## src/rtl/arb_pkg.sv

```systemverilog
// Shared definitions for the data-RAM arbiter: FSM state encodings, port ids
// and the default RAM geometry (1K x 32).
package arb_pkg;

    localparam int ARB_ADDR_W = 10;
    localparam int ARB_DATA_W = 32;

    typedef enum logic [1:0] {
        ST_IDLE   = 2'd0,
        ST_ACCESS = 2'd1,
        ST_DONE   = 2'd2
    } arb_state_t;

    localparam logic PORT_CPU = 1'b0;
    localparam logic PORT_DMA = 1'b1;

endpackage : arb_pkg

```

## src/rtl/rr_pick.sv

```systemverilog
// Combinational two-way request picker. With RR set, a tie goes to the port
// named by prio; with RR clear, the CPU port always wins when it requests.
module rr_pick
    import arb_pkg::*;
#(
    parameter bit RR = 1'b1
) (
    input  logic [1:0] req,
    input  logic       prio,
    output logic       gnt_id,
    output logic       gnt_valid
);

    // Choose a winner among the active requests.
    always_comb begin
        // NOTE: every output gets a default first so no path through the block leaves it unassigned (no latch).
        gnt_valid = |req;
        gnt_id    = PORT_CPU;
        if (RR) begin
            if (req == 2'b11) begin
                gnt_id = prio;
            end else if (req[1]) begin
                gnt_id = PORT_DMA;
            end
        end else begin
            if (!req[0] && req[1]) begin
                gnt_id = PORT_DMA;
            end
        end
    end

endmodule : rr_pick

```

## src/rtl/ram_arbiter.sv

```systemverilog
// Serialises CPU-bus (port 0) and DMA/loader (port 1) accesses onto the
// single-port data RAM. Each access takes IDLE -> ACCESS -> DONE, with the
// requester's ack pulsing in DONE.
module ram_arbiter
    import arb_pkg::*;
#(
    parameter int ADDR_W = ARB_ADDR_W,
    parameter int DATA_W = ARB_DATA_W,
    parameter int RR     = 1
) (
    input  logic              clk,
    input  logic              reset,
    input  logic              p0_req,
    input  logic              p0_we,
    input  logic [ADDR_W-1:0] p0_addr,
    input  logic [DATA_W-1:0] p0_wdata,
    output logic              p0_ack,
    output logic [DATA_W-1:0] p0_rdata,
    input  logic              p1_req,
    input  logic              p1_we,
    input  logic [ADDR_W-1:0] p1_addr,
    input  logic [DATA_W-1:0] p1_wdata,
    output logic              p1_ack,
    output logic [DATA_W-1:0] p1_rdata,
    output logic              ram_we,
    output logic [ADDR_W-1:0] ram_addr,
    output logic [DATA_W-1:0] ram_dina,
    input  logic [DATA_W-1:0] ram_douta,
    output logic              busy
);

    arb_state_t        r_state;
    arb_state_t        w_state_nxt;
    logic              r_prio;
    logic              r_gnt_id;
    logic              r_gnt_we;
    logic              r_ram_we;
    logic [ADDR_W-1:0] r_ram_addr;
    logic [DATA_W-1:0] r_ram_dina;
    logic              w_gnt_id;
    logic              w_gnt_valid;
    logic              w_grant;

    rr_pick #(
        .RR (RR != 0)
    ) u_pick (
        .req       ({p1_req, p0_req}),
        .prio      (r_prio),
        .gnt_id    (w_gnt_id),
        .gnt_valid (w_gnt_valid)
    );

    assign w_grant = (r_state == ST_IDLE) && w_gnt_valid;

    // State register.
    always_ff @(posedge clk) begin
        // NOTE: state is updated with non-blocking assignments so every register samples pre-edge values.
        if (reset) begin
            r_state <= ST_IDLE;
        end else begin
            r_state <= w_state_nxt;
        end
    end

    // Next-state logic: leave IDLE only when someone requests.
    always_comb begin
        w_state_nxt = r_state;
        case (r_state)
            ST_IDLE:   if (w_gnt_valid) w_state_nxt = ST_ACCESS;
            ST_ACCESS: w_state_nxt = ST_DONE;
            ST_DONE:   w_state_nxt = ST_IDLE;
            default:   w_state_nxt = ST_IDLE;
        endcase
    end

    // Capture the winner's command on grant; drop the write strobe after ACCESS.
    always_ff @(posedge clk) begin
        if (reset) begin
            r_prio     <= PORT_CPU;
            r_gnt_id   <= PORT_CPU;
            r_gnt_we   <= 1'b0;
            r_ram_we   <= 1'b0;
            r_ram_addr <= '0;
            r_ram_dina <= '0;
        end else if (w_grant) begin
            r_gnt_id   <= w_gnt_id;
            r_prio     <= ~w_gnt_id;
            r_gnt_we   <= w_gnt_id ? p1_we : p0_we;
            r_ram_we   <= w_gnt_id ? p1_we : p0_we;
            r_ram_addr <= w_gnt_id ? p1_addr : p0_addr;
            r_ram_dina <= w_gnt_id ? p1_wdata : p0_wdata;
        end else if (r_state == ST_ACCESS) begin
            // The RAM takes the write on the edge closing ACCESS; never repeat it.
            r_ram_we <= 1'b0;
        end
    end

    // Outputs: ack and read data go to the winner only while in DONE.
    always_comb begin
        p0_ack   = 1'b0;
        p1_ack   = 1'b0;
        p0_rdata = '0;
        p1_rdata = '0;
        busy     = (r_state != ST_IDLE);
        if (r_state == ST_DONE) begin
            if (r_gnt_id == PORT_DMA) begin
                p1_ack = 1'b1;
                if (!r_gnt_we) p1_rdata = ram_douta;
            end else begin
                p0_ack = 1'b1;
                if (!r_gnt_we) p0_rdata = ram_douta;
            end
        end
    end

    assign ram_we   = r_ram_we;
    assign ram_addr = r_ram_addr;
    assign ram_dina = r_ram_dina;

endmodule : ram_arbiter

```

## config.mk

```make
export PLATFORM = asap7
export DESIGN_NAME = ram_arbiter
export DESIGN_NICKNAME = d
export VERILOG_FILES = /design/src/rtl/arb_pkg.sv /design/src/rtl/rr_pick.sv /design/src/rtl/ram_arbiter.sv
export SDC_FILE = /design/constraint.sdc
export NUM_CORES = 1
export LEC_CHECK = 0
export ABC_AREA = 1
export BUFFER_PORTS_ARGS = -buffer_cell BUFx2_ASAP7_75t_R
export CORE_MARGIN = 3
export CORE_UTILIZATION = 44
export CORNER = TC
export DETAILED_ROUTE_END_ITERATION = 8
export PLACE_DENSITY = 0.79
export SYNTH_ARGS = -nofsm -noshare
export SYNTH_HDL_FRONTEND = slang
export SYNTH_SLANG_ARGS = --single-unit
```

## constraint.sdc

```tcl
# times in ps, capacitances in fF
create_clock -name clk -period 240 [get_ports clk]
set_input_delay 72 -clock clk [delete_from_list [all_inputs] [get_ports clk]]
set_output_delay 72 -clock clk [all_outputs]
set_load 1 [all_outputs]
```

## asap7_excerpts/config.mk

```make
# From asap7/config.mk (excerpt)
# A value set with ?= is a default, which the design's own settings replace.
export DONT_USE_CELLS          = *x1p*_ASAP7* *xp*_ASAP7*
export DONT_USE_CELLS          += SDF* ICG*
export IO_PLACER_H             ?= M4
export IO_PLACER_V             ?= M5
export PLACE_DENSITY ?= 0.60
export MIN_ROUTING_LAYER       ?= M2
export MIN_CLK_ROUTING_LAYER   ?= M4
export MAX_ROUTING_LAYER       ?= M7
```

## asap7_excerpts/tech.lef

```lef
# From asap7/lef/asap7_tech_1x_201209.lef (excerpt)
LAYER M2
  TYPE ROUTING ;
  DIRECTION HORIZONTAL ;
  WIDTH 0.018 ;
  PITCH 0.045 0.036 ;
END M2
LAYER M3
  TYPE ROUTING ;
  DIRECTION VERTICAL ;
  PITCH 0.036 ;
  WIDTH 0.018 ;
END M3
LAYER M4
  TYPE ROUTING ;
  DIRECTION HORIZONTAL ;
  PITCH 0.048 ;
  WIDTH 0.024 ;
END M4
LAYER M5
  TYPE ROUTING ;
  DIRECTION VERTICAL ;
  PITCH 0.048 ;
  WIDTH 0.024 ;
END M5
LAYER M6
  TYPE ROUTING ;
  DIRECTION HORIZONTAL ;
  PITCH 0.064 ;
  WIDTH 0.032 ;
END M6
LAYER M7
  TYPE ROUTING ;
  DIRECTION VERTICAL ;
  PITCH 0.064 ;
  WIDTH 0.032 ;
  TYPE ROUTING ;
  DIRECTION VERTICAL ;
END M7
# From asap7/lef/asap7sc7p5t_28_R_1x_220121a.lef (excerpt)
SITE asap7sc7p5t
  CLASS CORE ;
  SIZE 0.054 BY 0.270 ;
END asap7sc7p5t
```

## asap7_excerpts/setRC.tcl

```tcl
# From asap7/setRC.tcl (excerpt)
# Resistance in kohm and capacitance in fF, per um of wire. Final timing uses extracted values instead.
set_layer_rc -layer M2 -resistance 4.62311E-02 -capacitance 1.84542E-01
set_layer_rc -layer M3 -resistance 3.63251E-02 -capacitance 1.53955E-01
set_layer_rc -layer M4 -resistance 2.03083E-02 -capacitance 1.89434E-01
set_layer_rc -layer M5 -resistance 1.93005E-02 -capacitance 1.71593E-01
set_layer_rc -layer M6 -resistance 1.18619E-02 -capacitance 1.76146E-01
set_layer_rc -layer M7 -resistance 1.25311E-02 -capacitance 1.47030E-01
set_wire_rc -signal -resistance 3.23151E-02 -capacitance 1.73323E-01
set_wire_rc -clock -resistance 5.13971E-02 -capacitance 1.44549E-01
```

## asap7_excerpts/cells.lib

```liberty
/* Excerpt of the cell library that the flow read, with its values unchanged. Cells: for some kinds
   of gate, the type with the most total area after synthesis of run 1. It also covers part of the
   worst setup path after layout of run 1. Delay tables are given for some arcs of that path. All
   files have the units and conditions of the first. Other cells, attributes and tables are omitted.
   */
/* asap7/lib/NLDM/asap7sc7p5t_AO_RVT_TT_nldm_211120.lib.gz */
library (asap7sc7p5t_AO_RVT_TT_nldm_211120) {
  delay_model : table_lookup;
  capacitive_load_unit (1,ff);
  leakage_power_unit : "1pW";
  time_unit : "1ps";
  voltage_unit : "1V";
  nom_temperature : 25;
  nom_voltage : 0.7;
  operating_conditions (PVT_0P7V_25C) {
    process : 1;
    temperature : 25;
    voltage : 0.7;
  }
  cell (AOI21x1_ASAP7_75t_R) {
    area : 0.11664;
    leakage_power () {
      value : 126.959;
    }
    pin (Y) {
      direction : output;
      function : "(!A1 * !B) + (!A2 * !B)";
    }
    pin (A1) {
      direction : input;
      capacitance : 1.11252;
    }
    pin (A2) {
      direction : input;
      capacitance : 0.963289;
    }
    pin (B) {
      direction : input;
      capacitance : 1.13437;
    }
  }
}
/* asap7/lib/NLDM/asap7sc7p5t_INVBUF_RVT_TT_nldm_220122.lib.gz */
library (asap7sc7p5t_INVBUF_RVT_TT_nldm_211120) {
  lu_table_template (delay_template_7x7_x1) {
    variable_1 : input_net_transition;
    variable_2 : total_output_net_capacitance;
  }
  cell (BUFx3_ASAP7_75t_R) {
    area : 0.08748;
    pin (Y) {
      direction : output;
      function : "A";
      timing () {
        related_pin : "A";
        timing_sense : positive_unate;
        timing_type : combinational;
        cell_rise (delay_template_7x7_x1) {
          index_1 ("5, 10, 20, 40, 80, 160, 320");
          index_2 ("1.44, 2.88, 5.76, 11.52, 23.04, 46.08, 92.16");
          values ( \
            "15.3359, 17.743, 21.9643, 29.8402, 45.2127, 75.7325, 136.685", \
            "17.108, 19.5031, 23.7218, 31.6066, 46.9681, 77.5072, 138.462", \
            "20.3993, 22.7706, 26.961, 34.7612, 50.1283, 80.6707, 141.619", \
            "25.6271, 28.069, 32.3295, 40.228, 55.5787, 85.9752, 146.954", \
            "32.6833, 35.2581, 39.5581, 47.4627, 62.842, 93.3083, 154.336", \
            "41.9449, 44.8229, 49.3642, 57.2867, 72.6131, 103.187, 164.469", \
            "53.6869, 56.99, 62.0785, 70.2437, 85.4655, 115.86, 176.886" \
          );
        }
      }
    }
    pin (A) {
      direction : input;
      capacitance : 0.62959;
    }
  }
  cell (INVx1_ASAP7_75t_R) {
    area : 0.04374;
    leakage_power () {
      value : 51.1588;
    }
    pin (Y) {
      direction : output;
      function : "!A";
    }
    pin (A) {
      direction : input;
      capacitance : 0.619928;
    }
  }
  cell (INVx3_ASAP7_75t_R) {
    area : 0.0729;
    pin (Y) {
      direction : output;
      function : "!A";
      timing () {
        related_pin : "A";
        timing_sense : negative_unate;
        timing_type : combinational;
        cell_rise (delay_template_7x7_x1) {
          index_1 ("5, 10, 20, 40, 80, 160, 320");
          index_2 ("1.44, 2.88, 5.76, 11.52, 23.04, 46.08, 92.16");
          values ( \
            "5.67439, 7.67368, 11.4875, 19.1466, 34.3457, 64.7798, 125.608", \
            "7.34111, 9.49277, 13.3293, 20.9663, 36.239, 66.6244, 127.381", \
            "9.74644, 12.6132, 17.0909, 24.6852, 39.9343, 70.3694, 131.102", \
            "12.9711, 17.0825, 23.2044, 32.3012, 47.6313, 77.7937, 138.528", \
            "17.4145, 23.0968, 31.5099, 44.1466, 62.6598, 93.1157, 153.597", \
            "23.4806, 31.1677, 43.0006, 60.4669, 86.3194, 123.729, 184.515", \
            "31.9777, 42.3692, 58.5089, 82.7628, 118.345, 170.344, 244.917" \
          );
        }
      }
    }
    pin (A) {
      direction : input;
      capacitance : 1.76686;
    }
  }
}
/* asap7/lib/NLDM/asap7sc7p5t_OA_RVT_TT_nldm_211120.lib.gz */
library (asap7sc7p5t_OA_RVT_TT_nldm_211120) {
  cell (OAI21x1_ASAP7_75t_R) {
    area : 0.11664;
    leakage_power () {
      value : 140.085;
    }
    pin (Y) {
      direction : output;
      function : "(!A1 * !A2) + (!B)";
    }
    pin (A1) {
      direction : input;
      capacitance : 1.1124;
    }
    pin (A2) {
      direction : input;
      capacitance : 0.952497;
    }
    pin (B) {
      direction : input;
      capacitance : 1.25069;
    }
  }
}
/* asap7/lib/NLDM/asap7sc7p5t_SEQ_RVT_TT_nldm_220123.lib */
library (asap7sc7p5t_SEQ_RVT_TT_nldm_220123) {
  cell (DFFHQNx1_ASAP7_75t_R) {
    area : 0.2916;
    leakage_power () {
      value : 229.737;
    }
    pin (QN) {
      direction : output;
      function : "IQN";
    }
    pin (CLK) {
      direction : input;
      capacitance : 0.474736;
    }
    pin (D) {
      direction : input;
      capacitance : 0.558822;
    }
    ff (IQN,IQNN) {
      clocked_on : "CLK";
      next_state : "!D";
    }
  }
}
/* asap7/lib/NLDM/asap7sc7p5t_SIMPLE_RVT_TT_nldm_211120.lib.gz */
library (asap7sc7p5t_SIMPLE_RVT_TT_nldm_211120) {
  cell (AND3x1_ASAP7_75t_R) {
    area : 0.08748;
    leakage_power () {
      value : 100.76;
    }
    pin (Y) {
      direction : output;
      function : "(A * B * C)";
    }
    pin (A) {
      direction : input;
      capacitance : 0.589755;
    }
    pin (B) {
      direction : input;
      capacitance : 0.553015;
    }
    pin (C) {
      direction : input;
      capacitance : 0.55229;
    }
  }
}
```

The excerpt's cells in the synthesized netlist of run 1
{ "synth_cells_by_type": {"columns": ["cell_type", "count", "area_um2"], "rows": [
  ["DFFHQNx1", 48, 13.997],
  ["AOI21x1", 88, 10.264],
  ["AND3x1", 67, 5.861],
  ["INVx1", 133, 5.817],
  ["OAI21x1", 43, 5.016],
  ["BUFx3", 8, 0.700],
  ["INVx3", 1, 0.073],
  ["types not in the excerpt (14)", 142, 16.927],
  ["all cells", 530, 58.655]
]} }

Worst setup path after layout of run 1, arc by arc
Loads are pin plus wire capacitance. Wire resistance can move a delay away from a plain table lookup.
{ "layout_launch": {"kind": "reg2out", "launch_clk_at_ps": 57.0} }
{ "layout_arcs": {"columns": ["cell_type", "arc", "edge_in_out", "input_wire_delay_ps", "input_slew_ps", "fanout", "load_fF", "cell_delay_ps"], "rows": [
  ["DFFHQNx1", "CLK to QN", "rise to fall", 0.0, 26.1, 3, 4.07, 70.6],
  ["INVx3", "A to Y", "fall to rise", 0.3, 44.2, 5, 6.18, 24.5],
  ["AND3x4", "A to Y", "rise to rise", 0.3, 29.3, 9, 8.09, 38.6],
  ["AND3x1", "A to Y", "rise to rise", 1.6, 28.1, 1, 0.93, 29.1],
  ["BUFx3", "A to Y", "rise to rise", 0.1, 15.0, 1, 1.50, 18.8]
]} }
{ "layout_capture": {"arrival_ps": 241.2, "t_required_ps": 168.0, "setup_slack_ps": -73.2} }

==> results.py, run 1 <==
metrics = {
    "routing": {
        "dr_total_vias": 5564,
        "dr.pass1.iters": 4,
        "dr.first_iter.drc_count": 36,
        "ant_nets": 0,
        "route.m4.wl_um": 396,
        "m2_length_um": 698,
        "route.m3.wl_um": 859,
        "top_layer": "M5",
        "drc_errors": 0,
        "via_per_inst": 6.54,
        "drt_wl_total_um": 2170,
        "routedWlPerCell_um": 2.55,
    },
    "die": {
        "rows": 41,
        "core_um2": 127,
        "io_pins": 232,
        "dieArea_um2": 308,
        "initial_utilization_pct": 46.1,
        "fp.dieH_um": 17.5,
        "die_w_um": 17.5,
    },
    "cells_and_area": {
        "area_growth_pct": 41.3,
        "fin_util_pct": 65.1,
        "num_antenna_cells": 0,
        "ff_latch_area_um2": 14.0,
        "fill_cells": 676,
        "nNetsFinal": 890,
        "multiInputGateArea_um2": 35.4,
        "layout-drive-gt1-share_pct": 40.1,
    },
    "cts": {
        "clockBufferDepth": 2,
        "cts_htree_levels": 2,
        "cts_root_buffer": "BUFx4",
        "cts_tree": "done",
        "cts.clk_slew.worst_paths_ps": 29,
        "numCtsBuffers": 5,
        "clock_latency_ps": 57,
        "clock-sinks": 48,
        "cts_hold_buf": 0,
    },
    "place": {
        "io_buffers": 231,
        "gp_congestion": 0.585,
        "dp_hpwl_um": 1730,
    },
    "timing": {
        "fin_crit_ps": 313,
        "setup_viol": 113,
        "finalHoldViolCount": 0,
        "whs_ps": 41.1,
        "fin_tns_setup_ps": -4991,
        "skew_ps": 2.60,
        "finalCritPeriodShare_pct": 130,
        "worst_pin_slew_ps": 140,
        "worst_slack_ps": -73.2,
        "fmax_mhz": 3190,
        "slew_viol_final": 0,
        "relSlewSlack_pct": 56.2,
        "rsz0062_at_grt": "true",
    },
    "yosys": {
        "yosysMostFrequentCell": "INVx1",
        "synthDistinctLibCells": 21,
        "synth_top_area_cell": "DFFHQNx1",
        "syn_area_per_cell_um2": 0.111,
        "synth_top_area_share_pct": 23.9,
        "synth_top_flop_cell": "DFFHQNx1",
        "async_reset_ff_share_pct": 0,
        "synth_area_leaders": "DFFHQNx1, AOI21x1, AOI211x1, AND3x1, INVx1",
        "yosys_warnings": 1,
        "ys_ff_latch": 48,
        "synthCells": 530,
        "synthesis.area_um2": 58.7,
        "syn_nets": 652,
        "synth-seq-area-share_pct": 23.9,
        "synth_common_cells": "INVx1, AOI21x1, AND3x1",
    },
    "worst_setup_path": {
        "crit_start": "r_state[1]",
        "worst_r2r_path_depth": 9,
        "r2r-end": "ram_dina[23]",
        "worstPathRequired_ps": 168,
        "worstSetupPathType": "reg2out",
        "cp-start-kind": "flip-flop",
        "rr_startpoint": "r_state[0]",
        "crit_arrival_ps": 241,
        "endpoint_kind": "output port",
        "r2r_slack_ps": -15,
        "crit_fanout": 9,
        "crit_path_end": "p1_rdata[20]",
    },
    "flow_run": {
        "drv_cap": 0,
    },
    "outcome": {
        "failed_checks": "setup timing",
        "status": "finished, violations left",
    },
    "pwr": {
        "totalPowerFinal_mw": 0.754,
        "p_per_area_nw_per_um2": 9090,
        "vdd_drop_max_mv": 3.20,
        "p_leak_nw": 76.5,
    },
    "grt": {
        "grt_max_degree": 45,
        "grt_pass1_vias": 5314,
        "grt_first_pass_wirelength_um": 3140,
        "grt-ovfl-total": 0,
        "grt_use_total_pct": 8.15,
    },
    "min_path": {
        "min_path_type": "in2reg",
    },
}
-- layer usage --
layer	global-route usage (%)	up-vias
M7	0	-
M6	0	0
M5	4.86	0
M4	6.08	113
M3	13.7	435
M2	16.0	2838
M1	-	2178
-- flip-flops by register name, summed over array words and instances, names as in the netlist --
register / cells
ram_we: 1
ram_dina: 32
r_gnt_we: 1
ram_addr: 10
r_gnt_id: 1
r_state: 2
r_prio: 1
-- layout make-up --
cell class              count  area share (%)
inverters                 135            7.26
clock buffers               8            1.25
flip-flops and latches     48            16.9
multi-input cells         303            42.8
repair inverters            1          0.0704
repair buffers            274            28.8
well taps                  82            2.88
-- report_power, final --
group / total (mW) / switching (mW) / internal, mW
logic: 0.324 / 0.184 / 0.140
clock network: 0.157 / 0.0769 / 0.0803
registers: 0.272 / 0.00719 / 0.265
-- kinds of logic (layout without fill, tap and decap cells) --
kind of cell | Yosys count | after routing | synth area share [%]
buf+inv | 185 | 418 | 18.5
compound gates | 176 | 176 | 39.2
flops | 48 | 48 | 23.9
simple gates | 121 | 127 | 18.4
-- per-stage QoR --
| step | std cells | worst slack (ps) | cell area (um2) |
|---|---|---|---|
| 2_1_floorplan | 530 | 3.07 | 59.1 |
| 3_5_place_dp | 822 | -16.5 | 76.6 |
| 4_1_cts | 843 | -73.2 | 80.8 |
| 3_3_place_gp | 822 | -10.7 | 76.6 |
| 5_1_grt | 851 | -80.4 | 82.9 |
| 6_report | 851 | -73.2 | 82.9 |
-- what timing repair did --
item	CTS	global route
gates cloned	7	3
setup buffers	7	5
resized for setup	85	21
setup endpoints to repair	67	113
pin swaps	36	18
-- how the worst min path moves through the flow --
stage           startpoint           end  slack [ps]  depth (start not counted)
2_1_floorplan   r_state[1]    r_state[1]          70                          1
3_3_place_gp   ram_addr[7]   ram_addr[7]          69                          3
3_5_place_dp   ram_addr[7]   ram_addr[7]          69                          3
4_1_cts              reset  ram_dina[17]          42                          2
5_1_grt              reset  ram_dina[17]          42                          2
6_report             reset  ram_dina[17]          41                          2
-- layout by cell type, fill, tap and decap left out, drive strengths merged --
| cell | n |
|---|---|
| AND2 | 2 |
| AND3 | 73 |
| AO21 | 1 |
| AOI21 | 88 |
| AOI211 | 43 |
| BUF | 282 |
| DFFHQN | 48 |
| INV | 136 |
| NAND2 | 47 |
| NOR2 | 4 |
| OA21 | 1 |
| OAI21 | 43 |
| OR2 | 1 |
-- worst max-delay path, stage by stage, from the launching register on --
cell and delay, ps:
DFFHQNx1 71, INVx3 25, AND3x4 39, AND3x1 29, BUFx3 19
No activity file was read; power rests on OpenSTA's default activity.
==> run 2: changes to the inputs <==
- CAP_MARGIN: default -> 25
- SKIP_CTS_REPAIR_TIMING: default -> 1
==> run 2 against run 1 <==
The run still ends with setup timing unresolved. Global-route usage shrank 0.49 points. Largest cell class unchanged. Worst hold slack better by 1.5 ps. Register-to-register slack worse by 4 ps. Critical path type unchanged. Final cell count down 0.59%. Flip-flop and latch count did not move. Fmax is 0.79% lower. Highest routed layer unchanged. Die area did not move. Sequential share of layout area increased by 0.36 points. Utilization decreased by 1.3 points. Via count up 0.20%. Count of clock-buffer cells in the layout did not move.
==> results.py, run 2 (synthesized netlist as in run 1, its figures left out) <==
metrics = {
    "routing": {
        "ant_nets": 0,
        "dr.first_iter.drc_count": 59,
        "via_per_inst": 6.59,
        "m2_length_um": 665,
        "dr.pass1.iters": 3,
        "route.m4.wl_um": 429,
        "routedWlPerCell_um": 2.54,
        "drc_errors": 0,
        "dr_total_vias": 5575,
        "drt_wl_total_um": 2150,
        "route.m3.wl_um": 845,
    },
    "outcome": {
        "failed_checks": "setup timing",
        "status": "finished, violations left",
    },
    "timing": {
        "worst_slack_ps": -75.7,
        "skew_ps": 2.94,
        "slew_viol_final": 0,
        "finalCritPeriodShare_pct": 132,
        "finalHoldViolCount": 0,
        "fin_crit_ps": 316,
        "worst_pin_slew_ps": 136,
        "setup_viol": 113,
        "relSlewSlack_pct": 57.4,
        "fin_tns_setup_ps": -5152,
        "fmax_mhz": 3170,
        "rsz0062_at_grt": "true",
    },
    "worst_setup_path": {
        "crit_fanout": 7,
        "worstPathRequired_ps": 168,
        "crit_arrival_ps": 244,
        "worstSetupPathType": "reg2out",
        "endpoint_kind": "output port",
        "cp-start-kind": "flip-flop",
    },
    "cells_and_area": {
        "num_antenna_cells": 0,
        "fill_cells": 680,
        "layout-drive-gt1-share_pct": 39.7,
        "nNetsFinal": 885,
        "mostFrequentLayoutCell": "BUFx2",
        "area_growth_pct": 38.5,
        "largest_reg_flops": 32,
        "fin_area_um2": 81.3,
        "final_cell_mix": "BUFx2, INVx1, AOI21x1, AND3x1, BUFx3",
    },
    "pwr": {
        "vdd_drop_max_mv": 3.20,
        "totalPowerFinal_mw": 0.737,
        "p_leak_nw": 72.6,
        "p_per_area_nw_per_um2": 9070,
    },
    "place": {
        "gp_congestion": 0.585,
        "post-place-ws_ps": -16.5,
        "placed_area_um2": 76.6,
        "io_buffers": 231,
        "dp_hpwl_um": 1730,
    },
    "cts": {
        "cts_htree_levels": 2,
        "clock_latency_ps": 58,
        "cts.clk_slew.worst_paths_ps": 28,
        "cts_tree": "done",
        "numCtsBuffers": 5,
        "clockBufferDepth": 2,
        "cts_root_buffer": "BUFx4",
        "clock-sinks": 48,
    },
    "grt": {
        "grt_max_degree": 45,
        "grt_use_total_pct": 7.66,
        "grt-ovfl-total": 0,
        "grt_pass1_vias": 5111,
        "grt_first_pass_wirelength_um": 2960,
    },
    "die": {
        "core_um2": 127,
        "die_w_um": 17.5,
        "fp.dieH_um": 17.5,
        "initial_utilization_pct": 46.1,
        "dieArea_um2": 308,
        "rows": 41,
        "io_pins": 232,
    },
    "min_path": {
        "min_path_type": "in2reg",
    },
    "flow_run": {
        "drv_cap": 0,
    },
}
## run 2: cell count changes in the layout (fill, tap and decap cells not counted), moves of 2 or more
cell	change
BUFx3	-29
BUFx2	+27
BUFx12f	-7
BUFx10	+2
BUFx4f	-2
BUFx6f	+2
INVx4	+2
## run 2: routing by layer
layer | part of all wire, % | GRT usage [%] | vias to the layer above
M3 | 39 | 12.8 | 449
M5 | 9.8 | 4.60 | 0
M7 | 0 | 0 | -
M1 | - | - | 2172
M6 | 0 | 0 | 0
M2 | 31 | 14.6 | 2840
M4 | 20 | 6.30 | 114
## run 2: worst paths after layout
check,to,slack (ps),cells past startpoint,startpoint
hold / removal,ram_dina[17],43,2,reset
setup / recovery,p1_rdata[11],-76,5,r_state[1]
hold reg to reg,ram_dina[7],69,3,ram_dina[7]
setup reg to reg,r_gnt_we,-19,8,r_state[0]
## run 2: layout make-up
class                           instances  area (um2)  area share, %
Tap cell                               82        2.39           2.94
Inverter                              135        6.02           7.41
Clock buffer                            8        1.04           1.27
Sequential cell                        48        14.0           17.3
Timing Repair inverter                  1      0.0437         0.0538
Timing Repair Buffer                  267        22.0           27.0
Multi-Input combinational cell        305        35.8           44.0
## run 2: stage by stage
step / instances / util (%) / hold slack [ps]
CTS: 830 / 61.0 / 42.0
floorplan: 530 / - / 69.9
global placement: 822 / 60.2 / 69.0
detailed placement: 822 / 60.2 / 69.0
finish: 846 / 63.8 / 42.6
global route: 846 / 63.8 / 42.0
## run 2: report_power, final
group / switching [mW] / internal, mW / total (mW)
sequential: 0.00722 / 0.265 / 0.272
clock: 0.0766 / 0.0803 / 0.157
combinational: 0.180 / 0.127 / 0.308
## run 2: critical path: stages (launching register included)
cell and delay (ps):
DFFHQNx1 58, BUFx3 26, INVx4 14, AND3x2 37, AND3x1 27, BUFx2 21
==> run 3: changes to the inputs <==
- CORE_MARGIN: 3 -> default
==> run 3 against run 2 <==
The run still ends with setup timing unresolved. Design area down 2.7%. Register-to-register slack lost 19 ps. First-iteration DRC count is 56% higher. Wire length shrank 25%. Flip-flop and latch count unchanged. Sequential power about the same. Clock power fell by 17%. Via count shrank 2.7%. Final cell count is 0.95% lower. Highest routed layer unchanged. Fmax fell by 0.15%. Die area down 40%. Largest power group unchanged.
==> results.py, run 3 (synthesized netlist as in run 1, its figures left out) <==
metrics = {
    "die": {
        "io_pins": 232,
        "rows": 42,
        "die_w_um": 13.5,
        "initial_utilization_pct": 45.0,
        "fp.dieH_um": 13.5,
        "dieArea_um2": 183,
        "core_um2": 130,
    },
    "cts": {
        "cts_tree": "done",
        "cts.clk_slew.worst_paths_ps": 28,
        "cts_root_buffer": "BUFx4",
        "cts_htree_levels": 2,
        "numCtsBuffers": 5,
        "clock_latency_ps": 58,
        "clock-sinks": 48,
        "clockBufferDepth": 2,
    },
    "worst_setup_path": {
        "max_stage_delay_ps": 66,
        "cp_common_cell": "BUFx3",
        "cp-start-kind": "flip-flop",
        "crit_arrival_ps": 244,
        "endpoint_kind": "output port",
        "r2r_slack_ps": -38,
        "critPathBufInv": 2,
        "worstPathRequired_ps": 168,
        "cp_slowest_cell": "DFFHQNx1",
        "worstSetupPathType": "reg2out",
        "worst_r2r_path_depth": 8,
        "crit_fanout": 17,
        "cp_top_family": "simple AND/OR/NAND/NOR gates",
        "crit_cells": 4,
        "cp_cell_sequence": "BUFx3 > AND3x4 > AND3x1 > BUFx3",
    },
    "timing": {
        "worst_pin_slew_ps": 108,
        "relSlewSlack_pct": 66.1,
        "fin_tns_setup_ps": -5832,
        "finalHoldViolCount": 0,
        "setup_viol": 114,
        "rsz0062_at_grt": "true",
        "fin_crit_ps": 316,
        "slew_viol_final": 0,
        "finalCritPeriodShare_pct": 132,
        "fmax_mhz": 3160,
        "skew_ps": 3.44,
        "worst_slack_ps": -76.1,
    },
    "grt": {
        "grt_use_total_pct": 9.86,
        "grt-ovfl-total": 0,
        "grt_pass1_vias": 5089,
        "grt_max_degree": 66,
        "grt_first_pass_wirelength_um": 2360,
    },
    "routing": {
        "via_per_inst": 6.47,
        "ant_nets": 0,
        "dr.pass1.iters": 2,
        "routedWlPerCell_um": 1.93,
        "drt_wl_total_um": 1620,
        "dr_total_vias": 5423,
        "drc_errors": 0,
        "dr.first_iter.drc_count": 92,
    },
    "cells_and_area": {
        "mostFrequentLayoutCell": "BUFx2",
        "multiInputGateArea_um2": 34.5,
        "fill_cells": 674,
        "num_antenna_cells": 0,
        "area_growth_pct": 34.8,
        "fin_util_pct": 60.6,
        "largest_reg_flops": 32,
        "nNetsFinal": 875,
        "layout-drive-gt1-share_pct": 38.6,
        "ff_latch_area_um2": 14.0,
        "final_cell_mix": "BUFx2, INVx1, AOI21x1, BUFx3, AND3x1",
    },
    "place": {
        "gp_congestion": 0.603,
        "dp_hpwl_um": 1280,
        "io_buffers": 231,
    },
    "pwr": {
        "vdd_drop_max_mv": 3.55,
        "p_leak_nw": 70.2,
        "p_per_area_nw_per_um2": 8750,
    },
    "min_path": {
        "hold_depth": 5,
        "min_path_type": "in2reg",
    },
    "flow_run": {
        "drv_cap": 0,
    },
    "outcome": {
        "failed_checks": "setup timing",
        "status": "finished, violations left",
    },
}
[run 3: changes by cell type in the layout (fill, tap and decap cells not counted), moves of 2 or more]
| cell | previous run | this run |
|---|---|---|
| BUFx6f | 17 | 10 |
| BUFx3 | 56 | 86 |
| NAND2x1 | 42 | 45 |
| INVx3 | 0 | 2 |
| BUFx10 | 4 | 1 |
| NAND2x2 | 5 | 2 |
| AND3x4 | 9 | 4 |
| INVx4 | 2 | 0 |
| BUFx2 | 191 | 167 |
[run 3: stage by stage]
| stage | hold WS [ps] | setup slack (ps) | instance area (um2) | total power, mW | std cells |
|---|---|---|---|---|---|
| floorplan | 69.9 | 3.07 | 59.1 | 0.491 | 530 |
| global placement | 69.6 | -11.1 | 76.5 | 0.561 | 824 |
| detailed placement | 69.1 | -14.4 | 76.5 | 0.564 | 824 |
| CTS | 46.2 | -84.1 | 77.3 | 0.688 | 832 |
| global route | 46.8 | -84.6 | 79.1 | 0.716 | 838 |
| finish | 49.2 | -76.1 | 79.1 | 0.692 | 838 |
[run 3: worst paths after layout]
path | to | from
hold reg to reg | ram_dina[2] | ram_dina[2]
hold / removal | ram_dina[1] | p0_wdata[1]
setup / recovery | p0_rdata[0] | r_gnt_id
setup reg to reg | r_gnt_we | r_state[0]
[run 3: layer usage]
layer  up-vias  global-route usage (%)  part of all wire (%)  routed length [um]
M1        2140                       -                     -                   -
M2        2763                    21.4                    34                 554
M3         423                    19.1                    46                 742
M4          97                    4.15                    14                 231
M5           0                    3.58                   5.4                  87
M6           0                       0                     0                   0
M7           -                       0                     0                   0
[run 3: worst min-delay path, cell delays in order]
cell and delay (ps):
BUFx2 15, INVx1 7, AOI21x1 8, OAI21x1 12
AOI21x1 9
[run 3: final cells by class]
type	count	area share (%)
clock buffer	6	0.793
clock inverter	2	0.221
inverter	135	7.56
multi-input combinational	299	43.6
sequential	48	17.8
tap	84	3.10
timing repair buffer	264	27.0
[run 3: report_power, final]
group	internal, mW	switching, mW	total (mW)
Clock	0.0500	0.0803	0.130
Combinational	0.117	0.173	0.289
Sequential	0.265	0.00740	0.273
Total	0.432	0.260	0.692
